===== src/rtl/traffic_pkg.sv =====
// Shared lamp encodings, phase codes and lamp decode helpers for the
// intersection controller and any lamp-level modules.
package traffic_pkg;

  // Dwell counter width; every phase duration must fit below 2**CNT_W.
  localparam int CNT_W = 5;

  // Lamp encoding driven onto main_light / side_light.
  localparam logic [1:0] OFF = 2'd0;
  localparam logic [1:0] RED = 2'd1;
  localparam logic [1:0] YEL = 2'd2;
  localparam logic [1:0] GRN = 2'd3;

  // Phase codes, also exported on the debug phase port.
  typedef enum logic [2:0] {
    RED_TO_MAIN = 3'd0,
    MAIN_GREEN  = 3'd1,
    MAIN_YELLOW = 3'd2,
    RED_TO_SIDE = 3'd3,
    SIDE_GREEN  = 3'd4,
    SIDE_YELLOW = 3'd5
  } phase_e;

  // Main-road lamp for a given phase; unused codes fall back to red.
  function automatic logic [1:0] main_lamp(input phase_e ph);
    case (ph)
      MAIN_GREEN:  return GRN;
      MAIN_YELLOW: return YEL;
      default:     return RED;
    endcase
  endfunction

  // Side-road lamp for a given phase; unused codes fall back to red.
  function automatic logic [1:0] side_lamp(input phase_e ph);
    case (ph)
      SIDE_GREEN:  return GRN;
      SIDE_YELLOW: return YEL;
      default:     return RED;
    endcase
  endfunction

endpackage


===== src/rtl/phase_timer.sv =====
// Dwell counter for the current phase. Cleared on phase entry, counts every
// cycle, and flags done on the last cycle of the requested duration. With
// hold set it parks on the done value instead of running past it.
module phase_timer
  import traffic_pkg::*;
(
  input  logic             clk,
  input  logic             reset,
  input  logic             clear,
  input  logic             hold,
  input  logic [CNT_W-1:0] duration,
  output logic             done
);

  logic [CNT_W-1:0] count_reg;

  // Count cycles spent in the phase; clear wins over counting and hold.
  always_ff @(posedge clk or negedge reset) begin
    if (!reset) begin
      count_reg <= '0;
    end else if (clear) begin
      count_reg <= '0;
    end else if (!(done && hold)) begin
      count_reg <= count_reg + 1'b1;
    end
  end

  assign done = (count_reg == duration - 1'b1);

endmodule


===== src/rtl/intersection_phase_ctrl.sv =====
// Two-road intersection phase controller: main road rests in green, a latched
// side-road request moves through yellow and an all-red clearance to a side
// green that may be extended once while traffic keeps arriving.
module intersection_phase_ctrl
  import traffic_pkg::*;
#(
  parameter int TBASE = 6,
  parameter int TYEL  = 2,
  parameter int TEXT  = 3,
  parameter int TRED  = 1
) (
  input  logic       clk,
  input  logic       reset,
  input  logic       sensor,
  output logic [1:0] main_light,
  output logic [1:0] side_light,
  output logic [2:0] phase,
  output logic       side_req
);

  // Reject parameter sets the 5-bit dwell counter cannot time.
  if (TBASE < 1 || TYEL < 1 || TRED < 1 || TEXT < 0 ||
      2 * TBASE > 31 || TBASE + TEXT > 31) begin : g_bad_params
    $error("intersection_phase_ctrl: illegal timing parameters");
  end

  localparam logic [CNT_W-1:0] D_RED  = CNT_W'(TRED);
  localparam logic [CNT_W-1:0] D_MAIN = CNT_W'(2 * TBASE);
  localparam logic [CNT_W-1:0] D_YEL  = CNT_W'(TYEL);
  localparam logic [CNT_W-1:0] D_SIDE = CNT_W'(TBASE);
  localparam logic [CNT_W-1:0] D_SEXT = CNT_W'(TBASE + TEXT);
  // A zero-length extension is simply no extension.
  localparam bit EXT_EN = (TEXT > 0);

  phase_e           state_reg;
  phase_e           state_next;
  logic             ext_reg;
  logic             ext_grant;
  logic             side_req_reg;
  logic [1:0]       main_light_reg;
  logic [1:0]       side_light_reg;
  logic [CNT_W-1:0] duration;
  logic             done;
  logic             timer_clear;
  logic             timer_hold;

  // Duration of the current phase; side green grows once extended.
  always_comb begin
    duration = D_RED;
    case (state_reg)
      RED_TO_MAIN, RED_TO_SIDE: duration = D_RED;
      MAIN_GREEN:               duration = D_MAIN;
      MAIN_YELLOW, SIDE_YELLOW: duration = D_YEL;
      SIDE_GREEN:               duration = ext_reg ? D_SEXT : D_SIDE;
      default:                  duration = D_RED;
    endcase
  end

  // Next-phase decision; every green is reached only through a RED_TO_* phase.
  always_comb begin
    state_next = state_reg;
    ext_grant  = 1'b0;
    case (state_reg)
      RED_TO_MAIN: if (done) state_next = MAIN_GREEN;
      MAIN_GREEN:  if (done && side_req_reg) state_next = MAIN_YELLOW;
      MAIN_YELLOW: if (done) state_next = RED_TO_SIDE;
      RED_TO_SIDE: if (done) state_next = SIDE_GREEN;
      SIDE_GREEN: begin
        if (done) begin
          if (EXT_EN && sensor && !ext_reg) ext_grant = 1'b1;
          else                              state_next = SIDE_YELLOW;
        end
      end
      SIDE_YELLOW: if (done) state_next = RED_TO_MAIN;
      default:     state_next = RED_TO_MAIN;
    endcase
    timer_clear = (state_next != state_reg);
    timer_hold  = (state_reg == MAIN_GREEN);
  end

  phase_timer u_timer (
    .clk      (clk),
    .reset    (reset),
    .clear    (timer_clear),
    .hold     (timer_hold),
    .duration (duration),
    .done     (done)
  );

  // Phase register, extension flag, request latch and registered lamps.
  always_ff @(posedge clk or negedge reset) begin
    if (!reset) begin
      state_reg      <= RED_TO_MAIN;
      ext_reg        <= 1'b0;
      side_req_reg   <= 1'b0;
      main_light_reg <= RED;
      side_light_reg <= RED;
    end else begin
      state_reg      <= state_next;
      main_light_reg <= main_lamp(state_next);
      side_light_reg <= side_lamp(state_next);
      if (timer_clear)    ext_reg <= 1'b0;
      else if (ext_grant) ext_reg <= 1'b1;
      // Entering side green serves the request, even if sensor is high now.
      if (timer_clear && state_next == SIDE_GREEN)
        side_req_reg <= 1'b0;
      else if (sensor && state_reg != SIDE_GREEN)
        side_req_reg <= 1'b1;
    end
  end

  assign main_light = main_light_reg;
  assign side_light = side_light_reg;
  assign phase      = state_reg;
  assign side_req   = side_req_reg;

endmodule


===== config.mk =====
export PLATFORM = asap7
export DESIGN_NAME = intersection_phase_ctrl
export DESIGN_NICKNAME = d
export VERILOG_FILES = /design/src/rtl/traffic_pkg.sv /design/src/rtl/phase_timer.sv /design/src/rtl/intersection_phase_ctrl.sv
export SDC_FILE = /design/constraint.sdc
export NUM_CORES = 1
export LEC_CHECK = 0
export ABC_AREA = 1
export BUFFER_PORTS_ARGS = -buffer_cell BUFx2_ASAP7_75t_R
export CAP_MARGIN = 20
export CORE_MARGIN = 1
export CORE_UTILIZATION = 53
export CORNER = WC
export CTS_CLUSTER_DIAMETER = 40
export DETAILED_ROUTE_END_ITERATION = 16
export PLACE_DENSITY = 0.87
export SLEW_MARGIN = 15
export SYNTH_ARGS = -nofsm -noshare
export SYNTH_HDL_FRONTEND = slang
export SYNTH_SLANG_ARGS = --single-unit

===== constraint.sdc =====
# times in ps, capacitances in fF
create_clock -name clk -period 480 [get_ports clk]
set_input_delay 72 -clock clk [delete_from_list [all_inputs] [get_ports clk]]
set_output_delay 72 -clock clk [all_outputs]
set_load 2 [all_outputs]

==> impl_metrics.csv, run 1 <==
group,metric,value,unit
run_status,status,"finished with violations",
run_status,violations,"negative setup slack",
finish,antennaDiodeCount,0,
drt,m4_length,32,um
pwr,power.leakage,259,nW
finish,instances_no_fill,212,
cts,htree_levels,1,
floorplan,die_w,7.68,um
setup_path,cp_data_arrival_time,524,ps
finish,area_growth,26.6,%
floorplan,num_io_pins,11,
timing,hold_viol,0,
synthesis,synthCells,121,
timing,tightest_slew,93.2,ps
floorplan,start_util,0.564,
drt,dr.pass1.iters,2,
drt,wl_m2,102,um
grt,grt_use_total,0.0664,
finish,n_fill_cell,140,
cts,clk_latency,61,ps
flow_run,drv_cap,0,
drt,wl_per_cell,1.42,um
setup_path,critical-path-max-stage-delay,98,ps
timing,setup_tns,-85.8,ps
drt,initialDrtViolationCount,7,
setup_path,crit_type,"flip-flop to flip-flop",
timing,layout_setup_ws,-14.8,ps
grt,grt_overflow,0,
drt,drc_errors,0,
pwr,ir_drop,5060,uV
synthesis,yosysTopAreaCell,"DFFASRHQNx1",
hold_path,hp-class,"input port to async pin",
timing,whs,11.0,ps
timing,clock_skew,4.10,ps
finish,drive_above_1_share,0.459,
setup_path,worstPathRequired,509,ps
timing,fin_crit,495,ps
drt,drtAntennaViolNets,0,
drt,drt-total-wl,300,um
cts,clock-sinks,13,
timing,finalSetupViolCount,7,
drt,via_count,1184,
synthesis,synth_top_area_frac,0.288,
pwr,power_density,7680,nW/um2
setup_path,cp_cell_sequence,"BUFx6f > BUFx2 > XOR2x2 > OAI21x1 > AOI21x1 > NAND3x1 > NAND3x1 > AOI21x1 > BUFx6f > AOI211x1",
place,gp_congestion,0.478,
place,port_buffers,10,
grt,grt_pass1_wl,497,um
synthesis,ys_seq_area_frac,0.288,
pwr,power.total,0.166,mW
timing,clock.fmax,2020,MHz
setup_path,worstSetupStartpointType,"flip-flop",
floorplan,die_area,59.0,um2
cts,cts_buffers,3,
grt,grt_max_degree,14,
drt,via_per_inst,5.58,
floorplan,rows,20,
setup_path,cp_max_fo,7,
place,dpl.hpwl,234,um
finish,postLayoutCoreUtil,0.714,
cts,cts_buffer_depth,2,
cts,clk_pin_slew,36,ps
place,dp_cells,197,
timing,slew_headroom,0.709,
grt,first_global_vias,1127,
timing,slew_violations,0,
cts,cts_tree,"done",
synthesis,synthTopCellsByArea,"DFFASRHQNx1 (29%), AOI211x1 (7.2%), AOI21x1 (6.1%)",
cts,root_buffer,"BUFx2",
synthesis,netlist_area,17.1,um2
synthesis,yosysWarnings,1,
setup_path,r2r_cells,10,
drt,dr_wl_m3,158,um
setup_path,slowest_stage,"DFFASRHQNx1",
synthesis,avgSynthCellArea,0.141,um2
timing,rsz0062_at_grt,"true",
floorplan,core,30.3,um2
timing,min_period_over_period,1.03,
finish,largest_reg_flops,5,
synthesis,ys_ff_latch,13,
floorplan,dieHeight,7.68,um
setup_path,end_kind,"flip-flop",
finish,nets,176,
cts,ctsHoldBuffers,0,
synthesis,synth.distinct_cells,27,
==> repair_timing <==
item / CTS / global route
endpoints found under the setup margin: 9 / 12
setup buffers: 5 / 7
gates resized for setup: 4 / 3
pin swaps: 8 / 13
==> cell type report <==
| class | instances | area, um2 | area share |
|---|---|---|---|
| repair buffers | 41 | 3.32 | 0.153 |
| tie cells | 13 | 0.569 | 0.0262 |
| flip-flops and latches | 13 | 4.93 | 0.227 |
| multi-input cells | 77 | 10.0 | 0.463 |
| well taps | 40 | 1.17 | 0.0538 |
| inverters | 24 | 1.36 | 0.0626 |
| clock buffers | 4 | 0.292 | 0.0135 |
==> worst max-delay path: cells and delay by family, from the launching register on <==
kind / cells / cell delay, ps
AOI/OAI and AO/OA: 4 / 120
buffers and inverters: 3 / 119
DFF: 1 / 98
and+or+nand+nor: 2 / 65
xor gates and xnor gates: 1 / 57
==> Yosys cell counts, drive strengths merged <==
master     instances
AO21               2
NOR2              13
OR3                2
AOI21              9
BUF                6
NOR3               2
DFFASRHQN         13
INV               24
XOR2               6
AND2               4
AND3               2
OA21               4
OAI21              7
NAND3              8
TIEHI              1
NAND2             11
AOI211             7
==> metrics by stage <==
stage,instance area [um2],setup slack (ps)
6_report,21.7,-14.8
2_1_floorplan,17.6,-10.5
3_3_place_gp,20.3,-19.2
5_1_grt,21.7,-31.2
4_1_cts,21.2,-31.6
3_5_place_dp,20.3,-28.7
==> path summary, 6_finish.rpt <==
| kind | startpoint | end | slack, ps |
|---|---|---|---|
| setup / recovery | phase[1] | u_timer.count_reg[3] | -15 |
| hold / removal | reset | phase[1] | 11 |
| setup reg to reg | phase[1] | u_timer.count_reg[3] | -15 |
| hold reg to reg | side_req | side_req | 121 |
| max in group asynchronous | reset | side_light[0] | 413 |
| min in group clk | sensor | ext_reg | 69 |
==> where the power goes <==
| group | internal, mW | switching (mW) |
|---|---|---|
| Clock | 0.00657 | 0.00790 |
| Sequential | 0.0342 | 0.00631 |
| Combinational | 0.0486 | 0.0626 |
| Total | 0.0894 | 0.0768 |
==> cells by family after synthesis <==
kind of cell	Yosys count	share of synthesized area
XOR/XNOR	6	0.0562
AND/OR/NAND/NOR	42	0.300
flip-flops	13	0.288
buffers and inverters	30	0.139
AO/OA/AOI/OAI	29	0.215
other	1	0.00256
==> placed cells by master (no fill, tap or decap), drive strengths merged <==
master,count
BUF,45
OA21,4
AOI211,7
XOR2,6
INV,24
TIEHI,13
DFFASRHQN,13
NAND3,8
AO21,2
NOR2,13
OR3,2
OAI21,7
NOR3,2
AOI21,9
AND2,4
NAND2,11
AND3,2
==> per-layer routing <==
metal / vias to the layer above / GRT usage / share of wire
M1: 467 / - / -
M2: 643 / 0.143 / 0.34
M3: 64 / 0.142 / 0.53
M4: 10 / 0.0134 / 0.11
M5: 0 / 0.0231 / 0.023
M6: 0 / 0 / 0
M7: - / 0 / 0
No activity file was read; power rests on OpenSTA's default activity.
==> run 2: changes to the inputs <==
--- a/config.mk
+++ b/config.mk
@@ -8,7 +8,6 @@
 export ABC_AREA = 1
 export BUFFER_PORTS_ARGS = -buffer_cell BUFx2_ASAP7_75t_R
 export CAP_MARGIN = 20
-export CORE_MARGIN = 1
 export CORE_UTILIZATION = 53
 export CORNER = WC
 export CTS_CLUSTER_DIAMETER = 40
==> constraint.sdc (replaced) <==
# times in ps, capacitances in fF
create_clock -name clk -period 480 [get_ports clk]
set_input_delay 72 -clock clk [delete_from_list [all_inputs] [get_ports clk]]
set_output_delay 72 -clock clk [all_outputs]
set_load 5 [all_outputs]
==> run 2 against run 1 <==
  * Worst hold slack better by 0.82 ps
  * Global-route usage decreased by 0.096 points
  * Sequential share of layout area decreased by 0.21 points
  * Clock skew up 0.49 ps
  * Final cell count fell by 0.47%
  * Cell area grew 0.94%
  * Routed wire length fell by 0.33%
  * Count of clock-buffer cells in the layout did not move
  * Register-to-register slack got worse by 5 ps
  * Flip-flop and latch count did not move
  * The flow still finishes with violations (negative setup slack)
  * Clock power about the same
==> impl_metrics.csv, run 2 (same netlist as run 1, synthesis figures left out) <==
group,metric,value,unit
grt,grt_overflow,0,
cts,clock-sinks,13,
place,gp_congestion,0.481,
floorplan,start_util,0.564,
cts,cts_buffer_depth,2,
finish,multiInputGateArea,10.0,um2
hold_path,hp-class,"input port to async pin",
setup_path,cp_max_fo,7,
timing,setup_tns,-123,ps
drt,wl_per_cell,1.42,um
setup_path,worstSetupStartpointType,"flip-flop",
drt,drc_errors,0,
cts,cts_tree,"done",
cts,clk_pin_slew,35,ps
grt,grt_max_degree,14,
finish,area_growth,27.8,%
place,place_area,20.6,um2
timing,tightest_slew,91.7,ps
timing,fin_crit,500,ps
grt,grt_use_total,0.0654,
floorplan,die_w,7.68,um
drt,m4_length,24,um
floorplan,dieHeight,7.68,um
timing,layout_setup_ws,-19.7,ps
timing,clock.fmax,2000,MHz
cts,htree_levels,1,
setup_path,cp_data_arrival_time,527,ps
cts,root_buffer,"BUFx2",
setup_path,worstPathRequired,508,ps
finish,largest_reg_flops,5,
cts,cts_buffers,3,
pwr,power.leakage,265,nW
run_status,status,"finished with violations",
finish,antennaDiodeCount,0,
timing,clock_skew,4.59,ps
drt,via_count,1175,
drt,initialDrtViolationCount,10,
finish,nets,175,
finish,final_cell_mix,"BUFx2 (39), INVx1 (16), DFFASRHQNx1 (13), TIEHIx1 (13)",
setup_path,crit_type,"flip-flop to flip-flop",
finish,fin_area,21.9,um2
drt,dr_wl_m3,157,um
timing,hold_viol,0,
pwr,power.total,0.169,mW
timing,finalSetupViolCount,8,
finish,drive_above_1_share,0.462,
timing,rsz0062_at_grt,"true",
pwr,ir_drop,5580,uV
timing,min_period_over_period,1.04,
timing,slew_headroom,0.713,
pwr,power_density,7720,nW/um2
grt,grt_pass1_wl,502,um
drt,via_per_inst,5.57,
timing,whs,11.9,ps
finish,final_common_cell,"BUFx2",
drt,drtAntennaViolNets,0,
floorplan,core,30.3,um2
drt,dr.pass1.iters,3,
timing,slew_violations,0,
drt,wl_m2,108,um
finish,n_fill_cell,133,
place,dpl.hpwl,238,um
flow_run,drv_cap,0,
drt,drt-total-wl,299,um
grt,first_global_vias,1144,
floorplan,num_io_pins,11,
floorplan,rows,20,
place,port_buffers,10,
cts,clk_latency,60,ps
floorplan,die_area,59.0,um2
finish,register_area,4.93,um2
setup_path,end_kind,"flip-flop",
run_status,violations,"negative setup slack",
==> run 2: final cells by class <==
| type | count | share of cell area |
|---|---|---|
| inverters | 24 | 0.0747 |
| clock buffers | 4 | 0.0133 |
| flip-flops and latches | 13 | 0.225 |
| tie cells | 13 | 0.0260 |
| multi-input cells | 77 | 0.457 |
| repair buffers | 40 | 0.150 |
| well taps | 40 | 0.0533 |
==> run 2: power by group <==
part	switching, mW	leakage, nW	total, mW	internal, mW
sequential	0.00647	31.9	0.0408	0.0343
clock	0.00766	3.77	0.0142	0.00657
combinational	0.0658	229	0.114	0.0477
total	0.0800	265	0.169	0.0885
==> run 2: worst paths after layout <==
kind                       depth (start not counted)  slack (ps)                   end          start
hold reg to reg                                    2         126              side_req       side_req
setup reg to reg                                  11         -20  u_timer.count_reg[1]  side_light[1]
min in group clk                                   4          70               ext_reg         sensor
setup / recovery                                  11         -20  u_timer.count_reg[1]  side_light[1]
hold / removal                                     1          12              phase[0]          reset
max in group asynchronous                          1         412         side_light[0]          reset
==> run 2: through the flow <==
stage | setup WS, ps | instances | util
CTS | -15.1 | 209 | 0.710
finish | -19.7 | 211 | 0.721
floorplan | -12.6 | 133 | -
global route | -37.1 | 211 | 0.721
global placement | -10.1 | 198 | 0.678
detailed placement | -20.3 | 198 | 0.678
==> run 2: what timing repair did <==
item	in CTS	in global routing
endpoints found under the setup margin	8	9
hold buffers	0	0
setup buffers	7	2
gates resized for setup	4	4
cloned	0	0
pin swaps	14	13
==> run 2: routing by layer <==
metal,track usage,vias up,share of wire
M1,-,467,-
M4,0.0113,9,0.080
M7,0,-,0
M5,0.0231,0,0.027
M2,0.154,648,0.36
M6,0,0,0
M3,0.131,51,0.53
==> run 2: critical path, stage by stage, from the launching register on <==
cell and delay (ps):
DFFASRHQNx1 91, BUFx6f 42, INVx11 15, NAND3x2 36
OAI21x1 35, NAND2x2 28, AOI21x1 39, NAND2x2 40
OA21x2 45, AOI21x1 24, BUFx6f 39, AOI211x1 25
==> run 3: changes to the inputs <==
--- a/config.mk
+++ b/config.mk
@@ -6,6 +6,7 @@
 export NUM_CORES = 1
 export LEC_CHECK = 0
 export ABC_AREA = 1
+export ABC_CLOCK_PERIOD_IN_PS = 480
 export BUFFER_PORTS_ARGS = -buffer_cell BUFx2_ASAP7_75t_R
 export CAP_MARGIN = 20
 export CORE_UTILIZATION = 53
@@ -13,6 +14,8 @@
 export CTS_CLUSTER_DIAMETER = 40
 export DETAILED_ROUTE_END_ITERATION = 16
 export PLACE_DENSITY = 0.87
+export REMOVE_ABC_BUFFERS = 1
+export SKIP_LAST_GASP = 1
 export SLEW_MARGIN = 15
 export SYNTH_ARGS = -nofsm -noshare
 export SYNTH_HDL_FRONTEND = slang
==> run 3 against run 2 <==
  * The flow still finishes with violations (negative setup slack)
  * Worst hold slack lost 0.79 ps
  * Critical path depth grew 1
  * Cell area shrank 1.9%
==> impl_metrics.csv, run 3 (same netlist as run 1, synthesis figures left out) <==
group,metric,value,unit
run_status,status,"finished with violations",
run_status,violations,"negative setup slack",
timing,slew_headroom,0.710,
floorplan,die_w,7.68,um
finish,nets,174,
grt,grt_max_degree,14,
floorplan,core,30.3,um2
cts,clk_latency,61,ps
drt,initialDrtViolationCount,23,
setup_path,crit_type,"flip-flop to flip-flop",
finish,largest_reg_flops,5,
drt,dr.pass1.iters,2,
timing,min_period_over_period,1.03,
cts,cts_buffer_depth,2,
timing,setup_tns,-94.7,ps
setup_path,worstPathRequired,509,ps
timing,hold_viol,0,
timing,fin_crit,497,ps
drt,highest_layer,"M5",
finish,final_cell_mix,"BUFx2 (36), INVx1 (17), DFFASRHQNx1 (13), TIEHIx1 (13)",
floorplan,rows,20,
finish,postLayoutCoreUtil,0.708,
flow_run,drv_cap,0,
pwr,power_density,7810,nW/um2
place,dp_cells,196,
setup_path,end_kind,"flip-flop",
cts,clock-sinks,13,
setup_path,worstSetupStartpointType,"flip-flop",
timing,slew_violations,0,
cts,cts_tree,"done",
grt,grt_overflow,0,
finish,fin_area,21.5,um2
floorplan,num_io_pins,11,
finish,final_common_cell,"BUFx2",
grt,grt_use_total,0.0679,
cts,htree_levels,1,
drt,drtAntennaViolNets,0,
place,port_buffers,10,
drt,dr_wl_m3,149,um
drt,via_count,1192,
finish,n_fill_cell,136,
drt,via_per_inst,5.68,
finish,instances_no_fill,210,
timing,clock_skew,4.55,ps
hold_path,hp-class,"input port to async pin",
pwr,ir_drop,6160,uV
finish,antennaDiodeCount,0,
setup_path,cp_max_fo,6,
place,gp_congestion,0.486,
drt,wl_per_cell,1.39,um
timing,clock.fmax,2010,MHz
finish,area_growth,25.4,%
place,place_area,20.2,um2
pwr,power.total,0.168,mW
pwr,power.leakage,257,nW
setup_path,r2r_slack,-17,ps
place,dpl.hpwl,230,um
timing,finalSetupViolCount,7,
drt,drt-total-wl,291,um
cts,ctsHoldBuffers,0,
floorplan,start_util,0.564,
drt,m4_length,28,um
cts,clk_pin_slew,35,ps
setup_path,cp_data_arrival_time,525,ps
cts,root_buffer,"BUFx2",
timing,rsz0062_at_grt,"true",
timing,tightest_slew,92.8,ps
finish,drive_above_1_share,0.453,
grt,grt_pass1_wl,510,um
drt,wl_m2,106,um
timing,layout_setup_ws,-16.6,ps
grt,first_global_vias,1133,
drt,drc_errors,0,
cts,cts_buffers,3,
floorplan,dieHeight,7.68,um
floorplan,die_area,59.0,um2
-- run 3: cell count changes in the layout (fill, tap and decap cells not counted) --
| cell | previous run | this run |
|---|---|---|
| CKINVDCx8 | 1 | 0 |
| AND3x4 | 1 | 0 |
| INVx3 | 2 | 1 |
| INVx1 | 16 | 17 |
| AND3x2 | 0 | 1 |
| INVx4 | 0 | 1 |
| BUFx2 | 39 | 36 |
| BUFx3 | 0 | 2 |
-- run 3: timing repair --
item / 4_1_cts / 5_1_grt
setup buffers: 6 / 4
setup endpoints to repair: 7 / 9
cloned: 0 / 0
pin swaps: 7 / 7
resized for setup: 5 / 0
-- run 3: power breakdown --
part | switching, mW | leakage (nW) | internal, mW
sequential | 0.00628 | 31.9 | 0.0343
combinational | 0.0652 | 221 | 0.0475
clock | 0.00772 | 3.77 | 0.00656
-- run 3: worst paths after layout --
check,start,end,cells after the start
min in group clk,sensor,ext_reg,4
setup reg to reg,phase[0],u_timer.count_reg[0],12
hold / removal,reset,phase[0],1
hold reg to reg,side_req,side_req,2
setup / recovery,phase[0],u_timer.count_reg[0],12
max in group asynchronous,reset,side_light[0],1
-- run 3: critical path, cell delays in order, from the launching register on --
cell,delay [ps]
DFFASRHQNx1,94
BUFx6f,40
INVx5,14
NAND3x2,37
OAI21x1,38
NAND2x2,28
INVx2,14
OAI21x1,34
NOR2x2,34
AND3x2,39
NOR2x1,29
NAND2x2,30
AOI211x1,27
-- run 3: routing by layer --
layer,track usage,vias to the layer above
M1,-,464
M2,0.155,658
M3,0.133,60
M4,0.0184,10
M5,0.0253,0
M6,0,0
M7,0,-
-- run 3: final cells by class --
class | instances | area (um2) | share of cell area
clock buffers | 4 | 0.292 | 0.0136
inverters | 24 | 1.37 | 0.0639
multi-input cells | 77 | 9.90 | 0.461
flip-flops and latches | 13 | 4.93 | 0.230
well taps | 40 | 1.17 | 0.0543
tie cells | 13 | 0.569 | 0.0265
repair buffers | 39 | 3.24 | 0.151
-- run 3: per-stage QoR --
stage / setup WS (ps) / hold slack [ps]
2_1_floorplan: -99.0 / 29.2
3_3_place_gp: -5.09 / 86.5
3_5_place_dp: -11.9 / 87.3
4_1_cts: -9.24 / 9.85
5_1_grt: -37.1 / 4.67
6_report: -16.6 / 11.1
